`config.mk`:
```
export PLATFORM = asap7
export DESIGN_NAME = rr_mux_arbiter
export DESIGN_NICKNAME = d
export VERILOG_FILES = /design/src/rtl/rr_mux_arbiter_pkg.sv /design/src/rtl/rr_mux_arbiter_mux4_lane.sv /design/src/rtl/rr_mux_arbiter.sv
export SDC_FILE = /design/constraint.sdc
export NUM_CORES = 1
export LEC_CHECK = 0
export BUFFER_PORTS_ARGS = -buffer_cell BUFx2_ASAP7_75t_R
export CAP_MARGIN = 20
export CORE_MARGIN = 2
export CORE_UTILIZATION = 40
export CORNER = TC
export CTS_CLUSTER_DIAMETER = 10
export DETAILED_ROUTE_END_ITERATION = 6
export HOLD_SLACK_MARGIN = 6.0
export PLACE_DENSITY = 0.69
export REMOVE_ABC_BUFFERS = 1
export SYNTH_ARGS = -nofsm -noshare
export SYNTH_HDL_FRONTEND = slang
export SYNTH_HIERARCHICAL = 1
export SYNTH_MINIMUM_KEEP_SIZE = 0
export SYNTH_SLANG_ARGS = --single-unit
```
`constraint.sdc`:
```
# times in ps, capacitances in fF
create_clock -name clk -period 240 [get_ports clk]
set_clock_uncertainty 5 [all_clocks]
set_input_delay 0 -clock clk [delete_from_list [all_inputs] [get_ports clk]]
set_output_delay 0 -clock clk [all_outputs]
set_load 2 [all_outputs]
```
`src/rtl/rr_mux_arbiter_pkg.sv`:
```
// Shared types and constants for the 4-requester round-robin mux arbiter.
package rr_mux_arbiter_pkg;

  localparam int NUM_REQ = 4;
  localparam int SEL_W   = 2;

  typedef enum logic {
    IDLE  = 1'b0,
    GRANT = 1'b1
  } arb_state_t;

  function automatic logic [NUM_REQ-1:0] onehot_sel(input logic [SEL_W-1:0] s);
    logic [NUM_REQ-1:0] v;
    v    = '0;
    v[s] = 1'b1;
    return v;
  endfunction

endpackage

```
`src/rtl/rr_mux_arbiter_mux4_lane.sv`:
```
// Combinational 4:1 selection of one DW-wide lane out of the packed request data.
module mux4_lane
  import rr_mux_arbiter_pkg::*;
#(
  parameter int DW = 8
) (
  input  logic [NUM_REQ*DW-1:0] din,
  input  logic [SEL_W-1:0]      sel,
  output logic [DW-1:0]         lane
);

  always_comb begin
    lane = '0;
    case (sel)
      2'd0: lane = din[0*DW +: DW];
      2'd1: lane = din[1*DW +: DW];
      2'd2: lane = din[2*DW +: DW];
      2'd3: lane = din[3*DW +: DW];
      default: lane = '0;
    endcase
  end

endmodule

```
`src/rtl/rr_mux_arbiter.sv`:
```
// Round-robin arbiter over 4 requesters with bounded bursts; the granted lane's
// data is forwarded to a registered output one cycle after each beat.
module rr_mux_arbiter
  import rr_mux_arbiter_pkg::*;
#(
  parameter int DW        = 8,
  parameter int MAX_BURST = 4
) (
  input  logic                  clk,
  input  logic                  rst_n,
  input  logic [NUM_REQ-1:0]    req,
  input  logic [NUM_REQ*DW-1:0] din,
  output logic [NUM_REQ-1:0]    gnt,
  output logic [SEL_W-1:0]      sel,
  output logic [DW-1:0]         dout,
  output logic                  dout_vld,
  output logic                  busy
);

  localparam int CNT_W = $clog2(MAX_BURST) + 1;
  localparam logic [CNT_W-1:0] LAST_BEAT = CNT_W'(MAX_BURST - 1);

  // Scan last+1, last+2, last+3, last; the descending loop lets the nearest hit win.
  function automatic logic [SEL_W:0] rr_pick(input logic [NUM_REQ-1:0] r,
                                             input logic [SEL_W-1:0]   last);
    logic [SEL_W:0]   res;
    logic [SEL_W-1:0] idx;
    res = '0;
    for (int i = NUM_REQ; i >= 1; i--) begin
      idx = last + SEL_W'(i);
      if (r[idx]) res = {1'b1, idx};
    end
    return res;
  endfunction

  arb_state_t         state_q, state_d;
  logic [SEL_W-1:0]   sel_q, sel_d;
  logic [CNT_W-1:0]   cnt_q, cnt_d;
  logic [NUM_REQ-1:0] gnt_q, gnt_d;
  logic [DW-1:0]      dout_q, dout_d;
  logic               dout_vld_q, dout_vld_d;

  logic               beat;
  logic               rel_grant;
  logic               arbitrate;
  logic [SEL_W:0]     pick;
  logic [DW-1:0]      lane_data;

  mux4_lane #(.DW(DW)) u_lane_mux (
    .din  (din),
    .sel  (sel_q),
    .lane (lane_data)
  );

  always_comb begin
    beat       = (state_q == GRANT) && req[sel_q];
    rel_grant  = (state_q == GRANT) && (!req[sel_q] || (cnt_q == LAST_BEAT));
    arbitrate  = (state_q == IDLE) || rel_grant;
    pick       = rr_pick(req, sel_q);

    state_d    = state_q;
    sel_d      = sel_q;
    gnt_d      = gnt_q;
    cnt_d      = beat ? cnt_q + 1'b1 : cnt_q;
    dout_d     = beat ? lane_data : dout_q;
    dout_vld_d = beat;

    if (arbitrate) begin
      if (pick[SEL_W]) begin
        state_d = GRANT;
        sel_d   = pick[SEL_W-1:0];
        gnt_d   = onehot_sel(pick[SEL_W-1:0]);
        cnt_d   = '0;
      end else begin
        state_d = IDLE;
        gnt_d   = '0;
        cnt_d   = '0;
      end
    end
  end

  always_ff @(posedge clk or negedge rst_n) begin
    if (!rst_n) begin
      state_q    <= IDLE;
      sel_q      <= '1;
      cnt_q      <= '0;
      gnt_q      <= '0;
      dout_q     <= '0;
      dout_vld_q <= 1'b0;
    end else begin
      state_q    <= state_d;
      sel_q      <= sel_d;
      cnt_q      <= cnt_d;
      gnt_q      <= gnt_d;
      dout_q     <= dout_d;
      dout_vld_q <= dout_vld_d;
    end
  end

  assign gnt      = gnt_q;
  assign sel      = sel_q;
  assign dout     = dout_q;
  assign dout_vld = dout_vld_q;
  assign busy     = (state_q == GRANT);

endmodule

```
* After elaboration in Yosys (flattened, before gate mapping) *
Cells that the tools add are included.

word-level totals
  flip-flop bits (word level) = 19
  bits of input ports = 38
  output and inout port bits = 16
  logic and storage cells = 49

cells by class
  $add $sub $neg = 4
  $lt $le $gt $ge = 6
  eq/ne operators = 4
  muxes and demuxes = 19
  bitwise logic cells = 1
  reductions and logical operators = 9

operator list
  kind                 count
  $pmux 8 s4           1
  $mux 3               6
  $lt 2x3->1 const B   5
  $bmux 1 s2           4
  $mux 1               6
  $add 2x2->2 const B  2
  $eq 2x2->1 const B   2
  $mux 4               1
  $add 3x1->3 const B  1
  $eq 3x2->1 const B   1
  $logic_and 1x1->1    3
  $add 2x1->2 const B  1
  $demux 1 s2          1
  $eq 2x1->1 const B   1
  $ge 2x1->1 const B   1
  $logic_not 2->1      1
  $logic_or 1x1->1     2
  $reduce_and 2->1     1
  $reduce_bool 2->1    1
  $logic_not 1->1      1
  $not 1->1            1

* Longest topological paths before layout *
Gate-level depths: netlist of run 1.

  depth in word-level cells = 11
  gate-level depth with buffers = 7
  mapped depth without buffers = 6

* Modules after synthesis *
The synthesis of run 1 kept the hierarchy.

modules (own cells, without submodules)
  module          instances  cells an instance  area each (um^2)  seq. area each (um^2)
  rr_mux_arbiter  1          97                 14.565            7.203
  mux4_lane       1          60                 5.540             0.000

* Least setup slack after synthesis of run 1 *
No wires, ideal clock.

  path type = reg2reg
  from = register sel_q[1] (netlist: sel[1])
  to = register gnt_q[0] (netlist: gnt[0])
  library setup time = 28.4 ps
  data arrival time = 239.4 ps
  data required time = 206.6 ps
  slack = -32.8 ps
  cell stages (with the launch flop) = 7
  buffers on the path = 1
  period minus slack after synthesis = 272.8 ps
  path through = DFFASRHQNx1 > INVx2 > AO21x1 > AO22x1 > BUFx6f > AO21x1 > OAI22x1

on the way
  cells in the longest elaborated chain, start to end = 11
  elaborated cells between the ends (all ways) = 25
  those cells by class = add/sub: 3; order compare: 2; mux: 15; reduce/logical: 5

ends and longest elaborated chain
  what                                                                   RTL line                                                          RTL
  start: declaration                                                     rr_mux_arbiter.sv:37                                              logic [SEL_W-1:0] sel_q, sel_d;
  start signal: assignment                                               rr_mux_arbiter.sv:92                                              sel_q <= sel_d;
  $add 2x2->2 / $bmux 1 s2 (equally long branches)                       rr_mux_arbiter.sv:30, rr_mux_arbiter.sv:31, rr_mux_arbiter.sv:57
  $bmux 1 s2 / $mux 1 (equally long branches)                            rr_mux_arbiter.sv:31, rr_mux_arbiter.sv:57
  $mux 1 (not written as such) / $mux 3 (equally long branches)          rr_mux_arbiter.sv:31                                              if (r[idx]) res = {1'b1, idx};
  $mux 3 (3 in a row)                                                    rr_mux_arbiter.sv:31
  $lt 2x3->1 (not written as such) / $ge 2x1->1 (equally long branches)  rr_mux_arbiter_pkg.sv:15                                          v[s] = 1'b1;
  $logic_and 1x1->1 (not written as such)                                rr_mux_arbiter_pkg.sv:15
  $mux 1 (not written as such)                                           rr_mux_arbiter_pkg.sv:15
  $demux 1 s2                                                            rr_mux_arbiter_pkg.sv:15
  $mux 4                                                                 rr_mux_arbiter.sv:69                                              if (pick[SEL_W]) begin
  end signal: assignment                                                 rr_mux_arbiter.sv:94                                              gnt_q <= gnt_d;
  end: declaration                                                       rr_mux_arbiter.sv:39                                              logic [NUM_REQ-1:0] gnt_q, gnt_d;

Several ways; a longest one is shown, not always the timed one. The select of a mux whose other input is x is not followed.
A chain may end at the register's enable or synchronous reset.

* Final worst setup path of run 1 *
  from = register sel_q[1] (netlist: sel[1])
  to = register gnt_q[2] (netlist: gnt[2])

The elaborated chain is that of the path after synthesis.

==> flow_metrics.py, run 1 <==
metrics = {
    "status": {
        "status": "finished with violations",
        "violations": "setup timing",
    },
    "timing": {
        "worstMarginPinSlew_ps": 86.9,
        "finalSetupViolCount": 17,
        "hold_viol": 0,
        "fin_crit_ps": 252,
        "worst_slack_ps": -12.4,
        "rsz0062_at_grt": "true",
        "worst_hold_slack_ps": 12.4,
        "slew_violations": 0,
        "fmax_ghz": 3.96,
        "relSlewSlack_pct": 72.8,
        "layout_worst_path_cycle_share_pct": 105,
    },
    "synthesis": {
        "yosysWarnings": 33,
        "syn_area_sq_um": 20.1,
        "synth_top_cell_area_share_pct": 35.8,
        "yosysSeqAreaShare_pct": 35.8,
        "synthTopCellsByArea": "DFFASRHQNx1 36%, NAND2x1 11%, OA211x2 10%, INVx1 7.8%, NOR2x2 5.8%",
        "synth-seq-cells": 19,
        "synthCells": 157,
        "yosysUniqueCellTypes": 28,
        "yosysTopAreaCell": "DFFASRHQNx1",
        "avgSynthCellArea_sq_um": 0.128,
    },
    "grt": {
        "grt_max_degree": 25,
        "grt_remaining_overflow": 0,
        "grt_pass1_vias": 1694,
        "grt_pass1_wl_um": 800,
        "grt_use_total_pct": 4.91,
    },
    "floorplanning": {
        "coreArea_sq_um": 47.4,
        "die-area_sq_um": 123,
        "ios": 54,
        "dieWidth_um": 11.1,
        "rows": 25,
        "fp.dieH_um": 11.1,
        "start_util_pct": 42.4,
    },
    "detailed_routing": {
        "ant_nets": 0,
        "wl_um": 491,
        "wl_m2_um": 162,
        "first_pass_iters": 3,
        "wl_m3_um": 233,
        "drc": 0,
        "m4WireLength_um": 70,
        "vias": 1802,
        "drt_iter0_drc": 21,
        "vias_per_cell": 5.32,
        "wire_per_inst_um": 1.45,
    },
    "placement": {
        "io_buffers": 53,
        "placed_area_sq_um": 27.5,
        "place.gp.congestion": 0.511,
        "hpwl_um": 373,
    },
    "clocking": {
        "clock-sinks": 19,
        "cts-root-buf": "BUFx2",
        "cts_buffer_depth": 2,
        "cts_max_level": 1,
        "tritoncts": "built",
        "clk_transition_reported_paths_ps": 33,
        "numCtsBuffers": 3,
        "insertion_delay_ps": 47,
    },
    "finish": {
        "area_delta_synth_final_pct": 56.3,
        "fin_area_sq_um": 31.4,
        "diodes": 0,
        "drive_above_1_share_pct": 55.7,
        "nets": 328,
    },
    "critical_path": {
        "path_max_fanout": 5,
        "cp-end-kind": "register",
        "required_ps": 266,
        "crit_type": "register to register",
        "cp-start-kind": "register",
        "cp.arrival_ps": 278,
    },
    "pwr": {
        "total_power_mw": 0.792,
        "p_leak_nw": 22.9,
        "vdd_drop_max_v": 0.00573,
        "cellPowerDensity_mw_per_mm2": 25200,
    },
    "flow_run": {
        "drv_cap": 0,
    },
    "hold_path": {
        "hp-class": "input port to register",
    },
}
area by class of cell:
type                            count  area (sq um)
Timing Repair Buffer              117          9.46
Tap cell                           50          1.46
Inverter                           38          1.69
Multi-Input combinational cell     92          10.4
Clock buffer                        4         0.423
Fill cell                         247          16.0
Tie cell                           19         0.831
Sequential cell                    19          7.20
cell usage in the layout (no fill, tap or decap), types with 2 or more instances in the layout:
cell type	instances
BUFx2	98
INVx1	36
NAND2x1	26
DFFASRHQNx1	19
TIEHIx1	19
OA211x2	18
BUFx3	13
OAI21x1	8
NOR2x2	8
BUFx6f	7
AO21x1	5
AND2x2	3
OAI22x1	3
INVx2	2
AND2x4	2
OR3x1	2
AO22x1	2
OA21x2	2
AOI211x1	2
Yosys cell counts, drive strengths merged:
cell	count
AO22	3
OR4	1
AOI21	1
NOR2	9
AND2	5
AND3	1
AO21	6
OAI21	8
NAND2	27
INV	38
AOI221	1
AOI211	2
DFFASRHQN	19
BUF	7
OA211	18
XOR2	1
AO221	2
TIEHI	1
OA21	2
OAI22	3
OR3	2
metal layers:
layer  vias to the layer above  GRT usage (%)  share of wire, %
M4                          22           3.69                14
M1                         752              -                 -
M5                           0           1.61               4.7
M7                           -              0                 0
M6                           0              0                 0
M2                         924           8.53                33
M3                         104           10.1                47
final timing paths:
check / start / endpoint / slack, ps / cells after the start
worst max-delay path: sel[1] / gnt[2] / -12 / 6
max in group asynchronous: rst_n / sel[1] / 162 / 5
worst min register to register: dout[5] / dout[5] / 50 / 1
worst max register to register: sel[1] / gnt[2] / -12 / 6
worst min-delay path: req[0] / gnt[3] / 12 / 6
min in group asynchronous: rst_n / gnt[1] / 15 / 5
flip-flops by register name, summed over array words and instances, names as in the netlist:
name,flops
busy,1
cnt_q,3
gnt,4
dout_vld,1
dout,8
sel,2
repair_timing:
item,CTS,global route
hold endpoints to repair,30,0
cloned,1,0
gates resized for setup,8,1
setup endpoints to repair,17,17
setup buffers,1,0
pin swaps,10,3
hold buffers,41,0
critical path, stage by stage, from the launching register on:
cell         delay (ps)
DFFASRHQNx1          80
AND2x2               31
AO21x1               24
BUFx3                20
AO221x1              36
AO21x1               27
OAI22x1              15
cells by family after synthesis:
kind of cell	share of synthesized area (%)
flip-flops	35.8
buffers and inverters	13.3
AND/OR/NAND/NOR	22.3
XOR/XNOR	0.798
other	0.218
AO/OA/AOI/OAI	27.6
report_power, final:
group | total [mW] | switching, mW | internal, mW
clock network | 0.0603 | 0.0300 | 0.0303
registers | 0.178 | 0.0320 | 0.146
logic | 0.554 | 0.266 | 0.288
through the flow:
| stage | setup slack, ps | util [%] | TNS [ps] | cells |
|---|---|---|---|---|
| 3_5_place_dp | -20.4 | 58.0 | -283 | 292 |
| 6_report | -12.4 | 66.3 | -141 | 339 |
| 2_1_floorplan | -155 | - | -2374 | 168 |
| 3_3_place_gp | -17.7 | 58.0 | -242 | 292 |
| 5_1_grt | -19.8 | 66.3 | -252 | 339 |
| 4_1_cts | -12.5 | 66.3 | -135 | 339 |
Power figures use the tool's default switching activity.
==> run 2: changes to the inputs <==
- PLACE_DENSITY: 0.69 -> default
- PLACE_DENSITY_LB_ADDON: default -> 0.1
==> run 2 against run 1 <==
The run still ends with setup timing unresolved. Global-route usage is essentially flat. Sequential cell count did not move. Clock power decreased by 0.8%. Core utilization shrank 2.2 points. Power down 3.9%. Sequential power is essentially flat. Non-clock buffer count is 9 lower. Wire length decreased by 0.20%. Worst setup slack better by 1.2 ps. Largest power group unchanged.
==> flow_metrics.py, run 2 (synthesis gave the netlist of run 1 again) <==
metrics = {
    "timing": {
        "slew_violations": 0,
        "finalSetupViolCount": 15,
        "fin_crit_ps": 251,
        "rsz0062_at_grt": "true",
        "hold_viol": 0,
        "layout_worst_path_cycle_share_pct": 105,
        "fmax_ghz": 3.98,
        "worst_slack_ps": -11.2,
        "relSlewSlack_pct": 74.0,
        "worstMarginPinSlew_ps": 83.4,
    },
    "finish": {
        "area_delta_synth_final_pct": 51.0,
        "seq_area_sq_um": 7.20,
        "fillCellCount": 258,
        "stdcell_count": 330,
        "largest_reg_flops": 8,
        "final_common_cell": "BUFx2",
        "drive_above_1_share_pct": 54.3,
        "multi_input_area_sq_um": 10.2,
        "nets": 319,
        "final_cell_mix": "92 x BUFx2, 35 x INVx1, 26 x NAND2x1",
        "finalCoreUtilization_pct": 64.1,
        "diodes": 0,
    },
    "grt": {
        "grt_max_degree": 21,
        "grt_remaining_overflow": 0,
        "grt_pass1_vias": 1734,
        "grt_pass1_wl_um": 787,
        "grt_use_total_pct": 4.90,
    },
    "floorplanning": {
        "dieWidth_um": 11.1,
        "coreArea_sq_um": 47.4,
        "die-area_sq_um": 123,
        "fp.dieH_um": 11.1,
        "start_util_pct": 42.4,
        "rows": 25,
        "ios": 54,
    },
    "pwr": {
        "p_leak_nw": 21.4,
        "total_power_mw": 0.761,
        "cellPowerDensity_mw_per_mm2": 25100,
        "vdd_drop_max_v": 0.00584,
    },
    "clocking": {
        "cts_buffer_depth": 2,
        "clk_transition_reported_paths_ps": 33,
        "clock-sinks": 19,
        "cts-root-buf": "BUFx2",
        "tritoncts": "built",
        "numCtsBuffers": 3,
        "cts_max_level": 1,
        "insertion_delay_ps": 46,
    },
    "detailed_routing": {
        "wire_per_inst_um": 1.48,
        "wl_um": 490,
        "drt_iter0_drc": 22,
        "first_pass_iters": 2,
        "ant_nets": 0,
        "wl_m3_um": 242,
        "top_layer": "M5",
        "vias": 1776,
        "drc": 0,
        "m4WireLength_um": 53,
        "vias_per_cell": 5.38,
        "wl_m2_um": 155,
    },
    "placement": {
        "placed_cells": 288,
        "dp_slack_ps": -26.1,
        "place.gp.congestion": 0.523,
        "hpwl_um": 391,
        "io_buffers": 53,
    },
    "critical_path": {
        "cp-end-kind": "register",
        "cp.arrival_ps": 274,
        "cp-start-kind": "register",
        "path_max_fanout": 5,
        "crit_type": "register to register",
        "required_ps": 263,
    },
    "status": {
        "violations": "setup timing",
        "status": "finished with violations",
    },
    "hold_path": {
        "hp-class": "input port to register",
    },
    "flow_run": {
        "drv_cap": 0,
    },
}
## run 2: cell count changes in the layout (fill, tap and decap cells not counted)
cell	previous run	this run
BUFx2	98	92
BUFx6f	7	3
AND2x2	3	5
AND2x4	2	0
AO21x1	5	6
AO21x2	1	0
AO221x1	1	2
AO221x2	1	0
AO22x1	2	1
AO22x2	1	2
BUFx3	13	14
INVx1	36	35
INVx2	2	3
## run 2: critical path: stages, from the launching register on
cell and delay, ps:
DFFASRHQNx1 75, INVx2 17, BUFx6f 23, OA211x2 35
AO221x1 40, BUFx6f 24, OAI22x1 13
## run 2: metrics by stage
step           setup TNS (ps)  hold WS (ps)  area (sq um)
2_1_floorplan           -2374         -31.7          19.9
3_3_place_gp             -291          9.29          26.9
3_5_place_dp             -352          9.88          26.9
4_1_cts                  -116          6.06          30.4
5_1_grt                  -223          8.39          30.4
6_report                 -131          6.95          30.4
## run 2: routing by layer
layer,up-vias,GRT usage [%]
M7,-,0
M6,0,0
M5,0,2.98
M4,29,2.64
M3,86,10.3
M2,927,8.04
M1,734,-
## run 2: area by class of cell
| class | instances | share of cell area, % |
|---|---|---|
| multi-input combinational | 92 | 33.7 |
| inverter | 38 | 5.62 |
| clock buffer | 4 | 1.39 |
| sequential | 19 | 23.7 |
| timing repair buffer | 108 | 28.1 |
| tap | 50 | 4.80 |
| tie | 19 | 2.74 |
## run 2: worst paths after layout
kind                            to    start  slack (ps)  cells past startpoint
max                         gnt[2]   sel[1]         -11                      6
min                        dout[7]  din[23]           7                      6
max reg2reg                 gnt[2]   sel[1]         -11                      6
min reg2reg                 gnt[2]   gnt[2]          49                      1
max in group asynchronous   sel[1]    rst_n         164                      5
min in group asynchronous   gnt[1]    rst_n          15                      5
## run 2: repair_timing
action | in CTS | in global routing
hold buffers | 36 | 0
setup endpoints to repair | 17 | 15
hold endpoints to repair | 31 | 0
resized for setup | 7 | 0
pin swaps | 9 | 0
setup buffers | 3 | 0
## run 2: power breakdown
group / internal (mW) / switching [mW] / total [mW]
clock network: 0.0303 / 0.0295 / 0.0598
logic: 0.263 / 0.262 / 0.524
registers: 0.146 / 0.0311 / 0.177
total: 0.439 / 0.322 / 0.761
==> run 3: changes to the inputs <==
- CORE_UTILIZATION: 40 -> 46
- REMOVE_ABC_BUFFERS: 1 -> default
==> run 3 against run 2 <==
The run still ends with setup timing unresolved. Sequential share of layout area increased by 0.31 points. Combinational power increased by 7.8%. Worst hold slack got worse by 2.4 ps. Die area fell by 8.4%. Largest power group unchanged. Count of clock-buffer cells in the layout did not move. Core utilization increased by 9.8 points. Non-clock buffer count decreased by 14. Highest routed layer unchanged. Register-to-register slack got worse by 9.5 ps. Via count up 0.23%. Power rose by 5.8%. Cell area down 1.3%. Critical path type unchanged. Worst setup slack lost 9.5 ps.
==> flow_metrics.py, run 3 (synthesis gave the netlist of run 1 again) <==
metrics = {
    "floorplanning": {
        "die-area_sq_um": 113,
        "coreArea_sq_um": 40.6,
        "fp.dieH_um": 10.6,
        "start_util_pct": 49.6,
        "rows": 23,
        "ios": 54,
        "dieWidth_um": 10.6,
    },
    "hold_path": {
        "hp-class": "input port to register",
        "hold_path.startpoint": "din[30]",
        "whs_path_depth": 6,
        "min_to": "dout[6]",
    },
    "critical_path": {
        "cp.arrival_ps": 290,
        "r2r_slack_ps": -21,
        "required_ps": 269,
        "timing.rr.start": "sel[1]",
        "r2r_end": "sel[1]",
        "path_max_fanout": 5,
        "reg2regPathDepth": 6,
        "crit_type": "register to register",
        "cp-start-kind": "register",
        "cp-end-kind": "register",
    },
    "detailed_routing": {
        "first_pass_iters": 3,
        "vias": 1780,
        "drt_iter0_drc": 60,
        "wl_um": 503,
        "ant_nets": 0,
        "drc": 0,
        "vias_per_cell": 5.69,
        "wire_per_inst_um": 1.61,
    },
    "finish": {
        "area_delta_synth_final_pct": 49.1,
        "nets": 306,
        "seq_area_sq_um": 7.20,
        "largest_reg_flops": 8,
        "multi_input_area_sq_um": 10.6,
        "fillCellCount": 229,
        "final_cell_mix": "80 x BUFx2, 36 x INVx1, 24 x NAND2x1",
        "final_common_cell": "BUFx2",
        "drive_above_1_share_pct": 52.8,
        "diodes": 0,
    },
    "status": {
        "violations": "setup timing",
        "status": "finished with violations",
    },
    "grt": {
        "grt_pass1_wl_um": 789,
        "grt_remaining_overflow": 0,
        "grt_max_degree": 34,
        "grt_pass1_vias": 1655,
        "grt_use_total_pct": 5.40,
    },
    "pwr": {
        "vdd_drop_max_v": 0.00921,
        "p_leak_nw": 21.5,
        "cellPowerDensity_mw_per_mm2": 26900,
        "total_power_mw": 0.805,
    },
    "clocking": {
        "clock-sinks": 19,
        "clk_transition_reported_paths_ps": 35,
        "numCtsBuffers": 3,
        "cts_max_level": 1,
        "insertion_delay_ps": 47,
        "cts-root-buf": "BUFx2",
        "cts_buffer_depth": 2,
        "tritoncts": "built",
    },
    "placement": {
        "hpwl_um": 388,
        "place.gp.congestion": 0.521,
        "io_buffers": 53,
        "dp_slack_ps": -36.0,
    },
    "timing": {
        "worstMarginPinSlew_ps": 86.2,
        "fin_crit_ps": 261,
        "slew_violations": 0,
        "fmax_ghz": 3.84,
        "worst_slack_ps": -20.7,
        "layout_worst_path_cycle_share_pct": 109,
        "hold_viol": 0,
        "finalSetupViolCount": 16,
        "rsz0062_at_grt": "true",
        "relSlewSlack_pct": 73.1,
    },
    "flow_run": {
        "drv_cap": 0,
    },
}
run 3: changes by cell type in the layout (fill, tap and decap cells not counted), moves of 2 or more:
cell,before,now
NAND2x1,26,24
INVx2,3,1
BUFx2,92,80
NAND2x2,1,3
BUFx6f,3,5
BUFx12f,1,3
BUFx3,14,9
run 3: critical path, stage by stage, from the launching register on:
cell and delay, ps:
DFFASRHQNx1 84, AND2x2 31, AO21x2 30, AO22x2 36
BUFx3 24, AOI211x1 15, AO21x1 21
run 3: metal layers:
layer / vias up / GRT usage [%] / wire length, um
M1: 711 / - / -
M2: 931 / 10.7 / 173
M3: 112 / 10.4 / 238
M4: 26 / 2.92 / 65
M5: 0 / 2.44 / 26
M6: 0 / 0 / 0
M7: - / 0 / 0
run 3: worst max-delay path by stage:
stage | startpoint | depth (start not counted) | to
final | sel[1] | 6 | sel[1]
after global routing | sel[1] | 6 | sel[1]
after CTS | sel[1] | 6 | sel[1]
after detailed placement | sel[1] | 6 | dout[6]
after global placement | sel[1] | 6 | dout[5]
after floorplan | sel[1] | 6 | gnt[0]
run 3: metrics by stage:
stage,TNS [ps],hold slack (ps),util (%),area [sq um],cells
2_1_floorplan,-277,-31.7,-,21.0,175
3_3_place_gp,-299,9.70,64.6,26.2,277
3_5_place_dp,-416,9.60,64.6,26.2,277
4_1_cts,-167,6.03,71.8,29.1,308
5_1_grt,-353,6.04,73.9,30.0,313
6_report,-252,4.54,73.9,30.0,313
run 3: area by class of cell:
cell class	count	area share, %
Inverter	38	5.69
Tie cell	19	2.77
Timing Repair Buffer	94	26.4
Multi-Input combinational cell	93	35.2
Clock buffer	4	1.41
Tap cell	46	4.47
Sequential cell	19	24.0
run 3: where the power goes:
group / internal (mW) / total, mW / switching (mW)
Combinational: 0.291 / 0.565 / 0.274
Sequential: 0.146 / 0.180 / 0.0337
Clock: 0.0304 / 0.0605 / 0.0302
Total: 0.468 / 0.805 / 0.338
run 3: timing repair:
item,4_1_cts,5_1_grt
endpoints found under the hold margin,31,1
setup endpoints to repair,17,16
hold buffers,23,1
gates resized for setup,8,9
setup buffers,2,2
pin swaps,1,0
cloned,2,2
